<file path="src/rtl/mfp_ahb_disp_writer_pkg.sv">
// Shared constants for the display writer: AHB-Lite encodings, display
// register map, FSM state encoding and the display image payload.
package mfp_ahb_disp_writer_pkg;

  localparam int unsigned ADDR_W   = 32;
  localparam int unsigned DATA_W   = 32;
  localparam int unsigned DIGITS_W = 64;

  localparam logic [1:0] HTRANS_IDLE   = 2'b00;
  localparam logic [1:0] HTRANS_NONSEQ = 2'b10;
  localparam logic [2:0] HSIZE_WORD    = 3'b010;
  localparam logic [2:0] HBURST_SINGLE = 3'b000;

  localparam logic [ADDR_W-1:0] DISP_EN_ADDR   = 32'h1F70_0000;
  localparam logic [ADDR_W-1:0] DISP_DIGL_ADDR = 32'h1F70_0004;
  localparam logic [ADDR_W-1:0] DISP_DIGH_ADDR = 32'h1F70_0008;
  localparam logic [ADDR_W-1:0] DISP_DP_ADDR   = 32'h1F70_000C;

  typedef enum logic [2:0] {
    S_IDLE,
    S_ADDR,
    S_PIPE,
    S_LAST,
    S_ERR1
  } disp_state_e;

  typedef struct packed {
    logic [7:0]          en;
    logic [DIGITS_W-1:0] digits;
    logic [7:0]          dp;
  } disp_image_t;

  // All ones blanks every digit (enable and dp are active low).
  localparam disp_image_t IMAGE_BLANK = '1;

  // Bus word for transfer index 0..3 (EN, DIGL, DIGH, DP).
  function automatic logic [DATA_W-1:0] image_word(input disp_image_t img,
                                                   input logic [1:0] idx);
    case (idx)
      2'd0:    return {24'h0, img.en};
      2'd1:    return img.digits[31:0];
      2'd2:    return img.digits[63:32];
      default: return {24'h0, img.dp};
    endcase
  endfunction

endpackage

</file>
<file path="src/rtl/mfp_ahb_disp_writer_if.sv">
// AHB-Lite single-master link between the display writer and the display
// slave. master: drives address/control/write data, samples HREADY/HRESP.
// slave: the opposite direction.
interface mfp_ahb_disp_writer_if;
  import mfp_ahb_disp_writer_pkg::*;

  logic [ADDR_W-1:0] HADDR;
  logic [1:0]        HTRANS;
  logic              HWRITE;
  logic [2:0]        HSIZE;
  logic [2:0]        HBURST;
  logic [DATA_W-1:0] HWDATA;
  logic              HREADY;
  logic              HRESP;

  modport master (
    output HADDR, HTRANS, HWRITE, HSIZE, HBURST, HWDATA,
    input  HREADY, HRESP
  );

  modport slave (
    input  HADDR, HTRANS, HWRITE, HSIZE, HBURST, HWDATA,
    output HREADY, HRESP
  );
endinterface

</file>
<file path="src/rtl/mfp_disp_refresh_timer.sv">
// Free-running period counter for display auto-refresh.
// Ports: clk, rst (sync, active high), clear (restart count from 0),
// wrap_c (combinational, high in the last cycle of each period).
module mfp_disp_refresh_timer #(
  parameter int unsigned PERIOD = 50_000_000
) (
  input  logic clk,
  input  logic rst,
  input  logic clear,
  output logic wrap_c
);
  localparam int unsigned CNT_W = (PERIOD > 1) ? $clog2(PERIOD) : 1;

  logic [CNT_W-1:0] cnt_q;

  assign wrap_c = (cnt_q == CNT_W'(PERIOD - 1));

  // Count 0..PERIOD-1 and wrap; an accepted start realigns the period.
  always_ff @(posedge clk) begin
    if (rst || clear || wrap_c) cnt_q <= '0;
    else                        cnt_q <= cnt_q + CNT_W'(1);
  end
endmodule

</file>
<file path="src/rtl/mfp_ahb_disp_writer.sv">
// AHB-Lite master that writes a full seven-segment image (enable, digits
// low, digits high, decimal points) to the display slave as four pipelined
// single-word NONSEQ writes.
// Ports: HCLK, HRESET (sync, active high); start + en_val/digits_val/dp_val
// request side; busy/done/err status; bus = AHB-Lite master modport.
// Optional: define MFP_DISP_WRITER_AUTO_REFRESH_EN to re-send the current
// snapshot every REFRESH_CYCLES cycles while idle.
module mfp_ahb_disp_writer
  import mfp_ahb_disp_writer_pkg::*;
#(
  parameter logic [ADDR_W-1:0] EN_ADDR   = DISP_EN_ADDR,
  parameter logic [ADDR_W-1:0] DIGL_ADDR = DISP_DIGL_ADDR,
  parameter logic [ADDR_W-1:0] DIGH_ADDR = DISP_DIGH_ADDR,
  parameter logic [ADDR_W-1:0] DP_ADDR   = DISP_DP_ADDR
`ifdef MFP_DISP_WRITER_AUTO_REFRESH_EN
  , parameter int unsigned     REFRESH_CYCLES = 50_000_000
`endif
) (
  input  logic                HCLK,
  input  logic                HRESET,
  input  logic                start,
  input  logic [7:0]          en_val,
  input  logic [DIGITS_W-1:0] digits_val,
  input  logic [7:0]          dp_val,
  output logic                busy,
  output logic                done,
  output logic                err,
  mfp_ahb_disp_writer_if.master bus
);

  disp_state_e       state_q, state_d;
  logic [1:0]        idx_q, idx_d;
  disp_image_t       snap_q, snap_d;
  logic [ADDR_W-1:0] haddr_q, haddr_d;
  logic [1:0]        htrans_q, htrans_d;
  logic              hwrite_q, hwrite_d;
  logic [DATA_W-1:0] hwdata_q, hwdata_d;
  logic              busy_q, busy_d;
  logic              done_q, done_d;
  logic              err_q, err_d;
  logic              launch;
  logic              data_err_c;
  logic              refresh_wrap;

  function automatic logic [ADDR_W-1:0] reg_addr(input logic [1:0] i);
    case (i)
      2'd0:    return EN_ADDR;
      2'd1:    return DIGL_ADDR;
      2'd2:    return DIGH_ADDR;
      default: return DP_ADDR;
    endcase
  endfunction

`ifdef MFP_DISP_WRITER_AUTO_REFRESH_EN
  mfp_disp_refresh_timer #(.PERIOD(REFRESH_CYCLES)) u_refresh_timer (
    .clk   (HCLK),
    .rst   (HRESET),
    .clear (start && (state_q == S_IDLE)),
    .wrap_c(refresh_wrap)
  );
`else
  assign refresh_wrap = 1'b0;
`endif

  // First cycle of a two-cycle ERROR response while a data phase is open.
  assign data_err_c = ((state_q == S_PIPE) || (state_q == S_LAST)) &&
                      bus.HRESP && !bus.HREADY;

  // Cancel the pending address combinationally in the first error cycle.
  assign bus.HTRANS = data_err_c ? HTRANS_IDLE : htrans_q;
  assign bus.HWRITE = hwrite_q && !data_err_c;
  assign bus.HADDR  = haddr_q;
  assign bus.HWDATA = hwdata_q;
  assign bus.HSIZE  = HSIZE_WORD;
  assign bus.HBURST = HBURST_SINGLE;
  assign busy       = busy_q;
  assign done       = done_q;
  assign err        = err_q;

  // Next-state and bus output logic.
  always_comb begin
    state_d  = state_q;
    idx_d    = idx_q;
    snap_d   = snap_q;
    haddr_d  = haddr_q;
    htrans_d = htrans_q;
    hwrite_d = hwrite_q;
    hwdata_d = hwdata_q;
    busy_d   = busy_q;
    done_d   = 1'b0;
    err_d    = err_q;
    launch   = 1'b0;
    case (state_q)
      S_IDLE: begin
        if (start) begin
          snap_d = '{en: en_val, digits: digits_val, dp: dp_val};
          err_d  = 1'b0;
          launch = 1'b1;
        end else if (refresh_wrap) begin
          launch = 1'b1;
        end
        if (launch) begin
          state_d  = S_ADDR;
          busy_d   = 1'b1;
          idx_d    = 2'd0;
          haddr_d  = reg_addr(2'd0);
          htrans_d = HTRANS_NONSEQ;
          hwrite_d = 1'b1;
        end
      end
      S_ADDR: begin
        if (bus.HREADY) begin
          state_d  = S_PIPE;
          idx_d    = 2'd1;
          haddr_d  = reg_addr(2'd1);
          hwdata_d = image_word(snap_q, 2'd0);
        end
      end
      S_PIPE: begin
        if (data_err_c) begin
          state_d  = S_ERR1;
          htrans_d = HTRANS_IDLE;
          hwrite_d = 1'b0;
        end else if (bus.HREADY) begin
          hwdata_d = image_word(snap_q, idx_q);
          if (idx_q == 2'd3) begin
            state_d  = S_LAST;
            htrans_d = HTRANS_IDLE;
            hwrite_d = 1'b0;
          end else begin
            idx_d   = idx_q + 2'd1;
            haddr_d = reg_addr(idx_q + 2'd1);
          end
        end
      end
      S_LAST: begin
        if (data_err_c) begin
          state_d = S_ERR1;
        end else if (bus.HREADY) begin
          state_d = S_IDLE;
          busy_d  = 1'b0;
          done_d  = 1'b1;
        end
      end
      S_ERR1: begin
        if (bus.HRESP && bus.HREADY) begin
          state_d = S_IDLE;
          busy_d  = 1'b0;
          err_d   = 1'b1;
        end
      end
      default: state_d = S_IDLE;
    endcase
  end

  // State and output registers.
  always_ff @(posedge HCLK) begin
    if (HRESET) begin
      state_q  <= S_IDLE;
      idx_q    <= 2'd0;
      snap_q   <= IMAGE_BLANK;
      haddr_q  <= '0;
      htrans_q <= HTRANS_IDLE;
      hwrite_q <= 1'b0;
      hwdata_q <= '0;
      busy_q   <= 1'b0;
      done_q   <= 1'b0;
      err_q    <= 1'b0;
    end else begin
      state_q  <= state_d;
      idx_q    <= idx_d;
      snap_q   <= snap_d;
      haddr_q  <= haddr_d;
      htrans_q <= htrans_d;
      hwrite_q <= hwrite_d;
      hwdata_q <= hwdata_d;
      busy_q   <= busy_d;
      done_q   <= done_d;
      err_q    <= err_d;
    end
  end

endmodule

</file>
<file path="src/flat_wrapper.sv">
// flat-port wrapper written by rule: the top's interface ports become plain ports
module mfp_ahb_disp_writer_flat import mfp_ahb_disp_writer_pkg::*;
#(
  parameter logic [ADDR_W-1:0] EN_ADDR   = DISP_EN_ADDR,
  parameter logic [ADDR_W-1:0] DIGL_ADDR = DISP_DIGL_ADDR,
  parameter logic [ADDR_W-1:0] DIGH_ADDR = DISP_DIGH_ADDR,
  parameter logic [ADDR_W-1:0] DP_ADDR   = DISP_DP_ADDR

)
  (HCLK, HRESET, start, en_val, digits_val, dp_val, busy, done, err, bus_HADDR, bus_HTRANS, bus_HWRITE, bus_HSIZE, bus_HBURST, bus_HWDATA, bus_HREADY, bus_HRESP);
  mfp_ahb_disp_writer_if bus_i ();
  input  logic HCLK;
  input  logic HRESET;
  input  logic start;
  input  logic [7:0] en_val;
  input  logic [DIGITS_W-1:0] digits_val;
  input  logic [7:0] dp_val;
  output logic busy;
  output logic done;
  output logic err;
  output wire logic [$bits(bus_i.HADDR)-1:0] bus_HADDR;
  output wire logic [$bits(bus_i.HTRANS)-1:0] bus_HTRANS;
  output wire logic [$bits(bus_i.HWRITE)-1:0] bus_HWRITE;
  output wire logic [$bits(bus_i.HSIZE)-1:0] bus_HSIZE;
  output wire logic [$bits(bus_i.HBURST)-1:0] bus_HBURST;
  output wire logic [$bits(bus_i.HWDATA)-1:0] bus_HWDATA;
  input wire logic [$bits(bus_i.HREADY)-1:0] bus_HREADY;
  input wire logic [$bits(bus_i.HRESP)-1:0] bus_HRESP;
  assign bus_HADDR = bus_i.HADDR;
  assign bus_HTRANS = bus_i.HTRANS;
  assign bus_HWRITE = bus_i.HWRITE;
  assign bus_HSIZE = bus_i.HSIZE;
  assign bus_HBURST = bus_i.HBURST;
  assign bus_HWDATA = bus_i.HWDATA;
  assign bus_i.HREADY = bus_HREADY;
  assign bus_i.HRESP = bus_HRESP;
  mfp_ahb_disp_writer #(.EN_ADDR(EN_ADDR), .DIGL_ADDR(DIGL_ADDR), .DIGH_ADDR(DIGH_ADDR), .DP_ADDR(DP_ADDR)) u_core (.HCLK(HCLK), .HRESET(HRESET), .start(start), .en_val(en_val), .digits_val(digits_val), .dp_val(dp_val), .busy(busy), .done(done), .err(err), .bus(bus_i));
endmodule
</file>
<file path="config.mk">
export PLATFORM = asap7
export DESIGN_NAME = mfp_ahb_disp_writer_flat
export DESIGN_NICKNAME = d
export VERILOG_FILES = /design/src/rtl/mfp_ahb_disp_writer_pkg.sv /design/src/rtl/mfp_ahb_disp_writer_if.sv /design/src/rtl/mfp_disp_refresh_timer.sv /design/src/rtl/mfp_ahb_disp_writer.sv /design/src/flat_wrapper.sv
export SDC_FILE = /design/constraint.sdc
export NUM_CORES = 1
export LEC_CHECK = 0
export BUFFER_PORTS_ARGS = -buffer_cell BUFx2_ASAP7_75t_R
export CAP_MARGIN = 20
export CORE_UTILIZATION = 59
export CORNER = BC
export DETAILED_ROUTE_END_ITERATION = 8
export HOLD_SLACK_MARGIN = 6.0
export PLACE_DENSITY = 0.83
export SYNTH_ARGS = -nofsm -noshare
export SYNTH_HDL_FRONTEND = slang
export SYNTH_SLANG_ARGS = --single-unit
</file>
<file path="constraint.sdc">
# times in ps, capacitances in fF
create_clock -name HCLK -period 275 [get_ports HCLK]
set_input_delay 68.75 -clock HCLK [delete_from_list [all_inputs] [get_ports HCLK]]
set_output_delay 68.75 -clock HCLK [all_outputs]
set_load 2 [all_outputs]
</file>
* Word-level counts from Yosys, hierarchy flattened
Index checks and enable logic that the tools add are counted.
** Word-level totals
- Register bits :: 155
- Bits of input ports :: 85
- Output and inout bits :: 76
- Logic and storage cells :: 106
** Operators by class
- Add/sub/neg operators :: 1
- Equality and inequality tests :: 21
- Muxes and demuxes :: 48
- Bitwise logic cells :: 1
- Reduce and logical (&&, ||, !) cells :: 23
** Operators by type and width (count)
- $mux W32 :: 8
- $pmux W32 S3 :: 2
- $pmux W32 S2 :: 1
- $mux W3 :: 8
- $mux W2 :: 10
- $pmux W3 S5 :: 1
- $ne A2 B2 Y1 const B :: 7
- $mux W1 :: 12
- $pmux W4 S3 :: 1
- $reduce_and A6 Y1 :: 2
- $ne A3 B2 Y1 const B :: 3
- $reduce_and A4 Y1 :: 2
- $eq A2 B2 Y1 const B :: 3
- $eq A3 B2 Y1 const B :: 2
- $pmux W2 S3 :: 1
- $reduce_bool A2 Y1 :: 3
- $reduce_bool A3 Y1 :: 2
- $reduce_and A5 Y1 :: 1
- $eq A2 B1 Y1 const B :: 2
- $logic_and A1 B1 Y1 :: 4
- $logic_not A2 Y1 :: 2
- $ne A2 B1 Y1 const B :: 2
- $pmux W1 S2 :: 2
- $pmux W2 S2 :: 1
- 11 further kinds :: 12

* Depth between registers and ports, before layout
- Word-level depth :: 7
- Gate-level depth with buffers :: 8
- Gate-level depth less buffers :: 5

* Worst setup path before layout
Ideal clock, no wire load.
- Path kind :: input -> output
- Start point :: input port bus_HREADY
- End point :: output port bus_HTRANS[1]
- Arrival :: 151.6 ps
- Required time :: 206.2 ps
- Path slack :: 54.7 ps
- Stages :: 4
- Path buffers :: 2
- Cell sequence :: BUFx2 > OR3x1 > OA21x2 > BUFx2
** Between the ends
- Longest elaborated chain between the ends :: 3
** Ends and longest elaborated chain
- from (decl) :: RTL line flat_wrapper.sv:27 : input wire logic [$bits(bus_i.HREADY)-1:0] bus_HREADY;
- $logic_not A1 Y1 :: RTL line mfp_ahb_disp_writer.sv:67 : bus.HRESP && !bus.HREADY;
- $logic_and A1 B1 Y1 :: RTL line mfp_ahb_disp_writer.sv:67
- $mux W2 :: RTL line mfp_ahb_disp_writer.sv:70 : assign bus.HTRANS = data_err_c ? HTRANS_IDLE : htrans_q;
- to (decl) :: RTL line flat_wrapper.sv:22 : output wire logic [$bits(bus_i.HTRANS)-1:0] bus_HTRANS;
No other way between the ends.

* Worst setup path in the final report
- Start point :: register u_core.state_q[1]
- End point :: output port bus_HWRITE
** Between the ends
- Longest elaborated chain between the ends :: 6
- Elaborated cells on any way between the ends :: 7
- Those cells by class :: 2 x eq/ne; 5 x reduce/logical
** Ends and longest elaborated chain
- from (decl) :: RTL line mfp_ahb_disp_writer.sv:31 : disp_state_e state_q, state_d;
- from (signal assigned) :: RTL line mfp_ahb_disp_writer.sv:170 : state_q <= state_d;
- $eq A3 B2 Y1 :: RTL line mfp_ahb_disp_writer.sv:66 : assign data_err_c = ((state_q == S_PIPE) || (state_q == S_LAST)) &&
- $logic_or A1 B1 Y1 * :: RTL line mfp_ahb_disp_writer.sv:66
- $logic_and A1 B1 Y1 * :: RTL line mfp_ahb_disp_writer.sv:66
- $logic_and A1 B1 Y1 * :: RTL line mfp_ahb_disp_writer.sv:67
- $logic_not A1 Y1 * :: RTL line mfp_ahb_disp_writer.sv:71 : assign bus.HWRITE = hwrite_q && !data_err_c;
- $logic_and A1 B1 Y1 * :: RTL line mfp_ahb_disp_writer.sv:71
- to (decl) :: RTL line flat_wrapper.sv:23 : output wire logic [$bits(bus_i.HWRITE)-1:0] bus_HWRITE;
Mark *: on every way between the ends. The rest lies on a longest branch, timed or not.

==> impl_table.tex <==
\begin{tabular}{lr}
\hline
Metric & Value \\
\hline
\multicolumn{2}{l}{\textbf{Layout}} \\
Synth-to-layout area growth & 15.3\% \\
Layout Cells excl Fill & 906 \\
Final core occ & 70.5\% \\
Antenna fix cells & 0 \\
Count of nets after finishing & 891 \\
Fraction of layout cells with a size suffix above 1 & 45.1\% \\
\multicolumn{2}{l}{\textbf{Power}} \\
Clk network pwr share & 36.6\% \\
Cell leakage power & 68.0 nW \\
Power density relative to cell area & 24,000 nW/um2 \\
Internal & 1.76 mW \\
Fraction of power consumed by sequential logic & 36.1\% \\
Switching pwr & 0.690 mW \\
Power consumption & 2.45 mW \\
Worst IR Drop VDD & 7.45 mV \\
Proportion of power drawn by combinational gates & 27.3\% \\
Switching share of power & 28.2\% \\
\multicolumn{2}{l}{\textbf{Logic synthesis}} \\
Mean instance size in the synthesized netlist & 0.126 um2 \\
Number of flip-flops and latches in the synthesized netlist & 122 \\
Total of warnings raised by yosys & 1 \\
Largest area contributor in the synthesized netlist & DFFHQNx1\_ASAP7\_75t\_R \\
Top cells by area in the synthesized netlist & DFFHQNx1\_ASAP7\_75t\_R 40\%, AO21x1\_ASAP7\_75t\_R 9.0\%, NAND2x1\_ASAP7\_75t\_R 8.6\% \\
Distinct cell type count after synthesis & 33 \\
Ys flop type & DFFHQNx1\_ASAP7\_75t\_R \\
Post-synthesis instance area & 88.2 um2 \\
Yosys top cell area share & 40.3\% \\
Sequential-to-total area share from yosys stat & 40.3\% \\
Fraction of registers with async set or reset after synthesis & 0\% \\
Synthesized instance count & 701 \\
\multicolumn{2}{l}{\textbf{Critical path}} \\
Startpoint kind of the worst setup timing path & flip-flop \\
Category of the most critical setup path & reg2out \\
Highest net fanout along the worst path & 11 \\
CP Capture Type & output pin \\
Required time of the critical path & 206 ps \\
Critical Path AT & 183 ps \\
Cell count of the worst reg-to-reg path & 5 \\
\multicolumn{2}{l}{\textbf{Global routing}} \\
Vias in the first global route & 5,792 \\
Gr usage total & 10.5\% \\
Pin count of the biggest net entering global routing & 94 \\
Total grt overflow & 0 \\
Wire length of the first global-routing pass & 2710 um \\
\multicolumn{2}{l}{\textbf{Timing}} \\
Pins over their slew limit & 0 \\
Slew Limit Headroom & 60.5\% \\
Total Negative Setup Slacks & 0 ps \\
RSZ-0062 raised after global routing & no \\
Final count of hold timing violations & 0 \\
Layout Skew & 3.41 ps \\
Final-report setup violation count & 0 \\
Period utilisation layout & 91.5\% \\
Post-layout minimum cycle time & 252 ps \\
Upper clock frequency limit & 3980 MHz \\
Slew at the pin closest to its max-slew limit & 126 ps \\
\multicolumn{2}{l}{\textbf{Clocking}} \\
Clock-pin slew reported for the worst setup and hold paths after clock tree synthesis & 11 ps \\
Clock latency of the later-clocked register in the worst-skew pair & 61 ps \\
Clock Path Buffers & 2 \\
Post-cts repair resize count & 0 \\
Postcts setup bufs & 0 \\
Clock tree from TritonCTS & built \\
Library cell used as clock root buffer & BUFx4\_ASAP7\_75t\_R \\
CTS sink cnt & 122 \\
CTS buffer count & 17 \\
Number of hold buffers added after cts & 0 \\
Number of H-tree branching levels & 4 \\
\multicolumn{2}{l}{\textbf{Floorplan}} \\
Die width & 14.2 um \\
Overall die height & 14.2 um \\
Die area & 202 um2 \\
Placement row count & 44 \\
Starting utilization of the core area & 61.1\% \\
IO Pins & 161 \\
Core box area & 144 um2 \\
\multicolumn{2}{l}{\textbf{Route}} \\
Final wirelength & 1680 um \\
Via count of the routed design & 5,993 \\
Detail-routed via count per cell & 6.61 \\
Post-route antenna net violation count & 0 \\
Number of remaining DRC errors & 0 \\
Number of detailed-route iterations in the first pass & 4 \\
First DRT Iteration DRCs & 130 \\
Final routed wire length divided by cell count & 1.85 um \\
\multicolumn{2}{l}{\textbf{Place}} \\
Placed Instances & 875 \\
Count of buffers from port buffering & 131 \\
Hpwl dp & 1210 um \\
Routability cong. & 0.545 \\
\multicolumn{2}{l}{\textbf{Min path}} \\
Hold depth & 3 \\
Worst hold path type & in2reg \\
\multicolumn{2}{l}{\textbf{Outcome}} \\
Result of the run & complete, no violations \\
\multicolumn{2}{l}{\textbf{Run}} \\
Max capacitance violation total & 0 \\
\hline
\end{tabular}
-- layout make-up --
| cell class | count | area [um2] |
|---|---|---|
| multi-input cells | 442 | 42.7 |
| fillers | 756 | 42.6 |
| flip-flops and latches | 122 | 35.6 |
| repair buffers | 148 | 11.4 |
| clock buffers | 31 | 6.21 |
| well taps | 88 | 2.57 |
| inverters | 46 | 2.03 |
| tie cells | 29 | 1.27 |
-- power by group through the flow --
stage                     clock network [mW]  logic [mW]  registers, mW
after floorplan                            0       0.638          0.886
after global placement                     0       0.661          0.900
after detailed placement                   0       0.667          0.902
after CTS                              0.901       0.669          0.882
after global routing                   0.921       0.699          0.886
final                                  0.896       0.668          0.882
-- flip-flops by register name (all words and copies together), names as in the netlist --
signal,flops
u_core.err,1
u_core.bus.HWDATA,32
u_core.snap_q,80
u_core.state_q,3
u_core.htrans_q,1
u_core.busy,1
u_core.done,1
u_core.bus.HADDR,3
-- per-stage QoR --
| step | hold slack, ps | cell area [um2] | setup WS [ps] |
|---|---|---|---|
| 6_report | 36.1 | 102 | 23.5 |
| 5_1_grt | 33.4 | 102 | 15.3 |
| 4_1_cts | 33.7 | 102 | 21.4 |
| 3_5_place_dp | 45.2 | 95.5 | 52.8 |
| 3_3_place_gp | 45.3 | 95.5 | 54.3 |
| 2_1_floorplan | 43.9 | 89.4 | 54.7 |
-- placed cells by master (no fill, tap or decap), types with 2 or more instances in the layout --
master,n
AOI21x1_ASAP7_75t_R,9
NOR2x1_ASAP7_75t_R,3
AND4x1_ASAP7_75t_R,3
BUFx3_ASAP7_75t_R,11
DFFHQNx1_ASAP7_75t_R,122
OR3x1_ASAP7_75t_R,4
OA211x2_ASAP7_75t_R,2
BUFx6f_ASAP7_75t_R,6
BUFx10_ASAP7_75t_R,16
OA22x2_ASAP7_75t_R,16
TIELOx1_ASAP7_75t_R,28
OAI22x1_ASAP7_75t_R,24
NAND2x1_ASAP7_75t_R,87
INVx1_ASAP7_75t_R,45
AND2x2_ASAP7_75t_R,39
OR2x2_ASAP7_75t_R,84
BUFx2_ASAP7_75t_R,132
OA21x2_ASAP7_75t_R,31
BUFx12_ASAP7_75t_R,8
AND3x1_ASAP7_75t_R,29
BUFx4f_ASAP7_75t_R,4
AO21x2_ASAP7_75t_R,10
AO21x1_ASAP7_75t_R,91
-- path summary, 6_finish.rpt --
path / slack (ps) / end / from
min reg2reg: 46 / u_core.bus.HWDATA[4] / u_core.bus.HWDATA[4]
min: 36 / u_core.snap_q[1] / dp_val[1]
max: 23 / bus_HWRITE / u_core.state_q[1]
max reg2reg: 57 / u_core.snap_q[12] / u_core.state_q[0]
-- cells by family (layout without fill, tap and decap cells) --
logic type	count (synthesis)	in the layout	share of synthesized area [%]
AND/OR/NAND/NOR	253	253	25.4
buffers and inverters	135	225	11.2
XOR/XNOR	1	1	0.182
AO/OA/AOI/OAI	188	188	22.8
other	2	29	0.0992
flip-flops	122	122	40.3
-- per-layer routing --
layer / part of all wire (%) / wire length, um / track usage [%] / up-vias
M7: 0 / 0 / 0 / -
M1: - / - / - / 2436
M5: 5.4 / 90 / 4.04 / 0
M6: 0 / 0 / 0 / 0
M3: 44 / 737 / 18.9 / 364
M4: 12 / 207 / 4.27 / 92
M2: 38 / 643 / 24.5 / 3101
-- critical path, stage by stage (launching register included) --
cell	delay, ps
DFFHQNx1_ASAP7_75t_R	37
BUFx3_ASAP7_75t_R	23
OR3x1_ASAP7_75t_R	27
OA21x2_ASAP7_75t_R	20
BUFx2_ASAP7_75t_R	15
-- cells in the mapped netlist (all sizes together), types with 5 or more instances --
cell type,instances
NAND2,88
OR2,84
DFFHQN,122
AOI21,9
BUF,89
AND2,39
OR3,5
OA22,16
AND3,30
OA21,31
OAI22,24
INV,46
AO21,101
(Power assumes the default switching activity.)
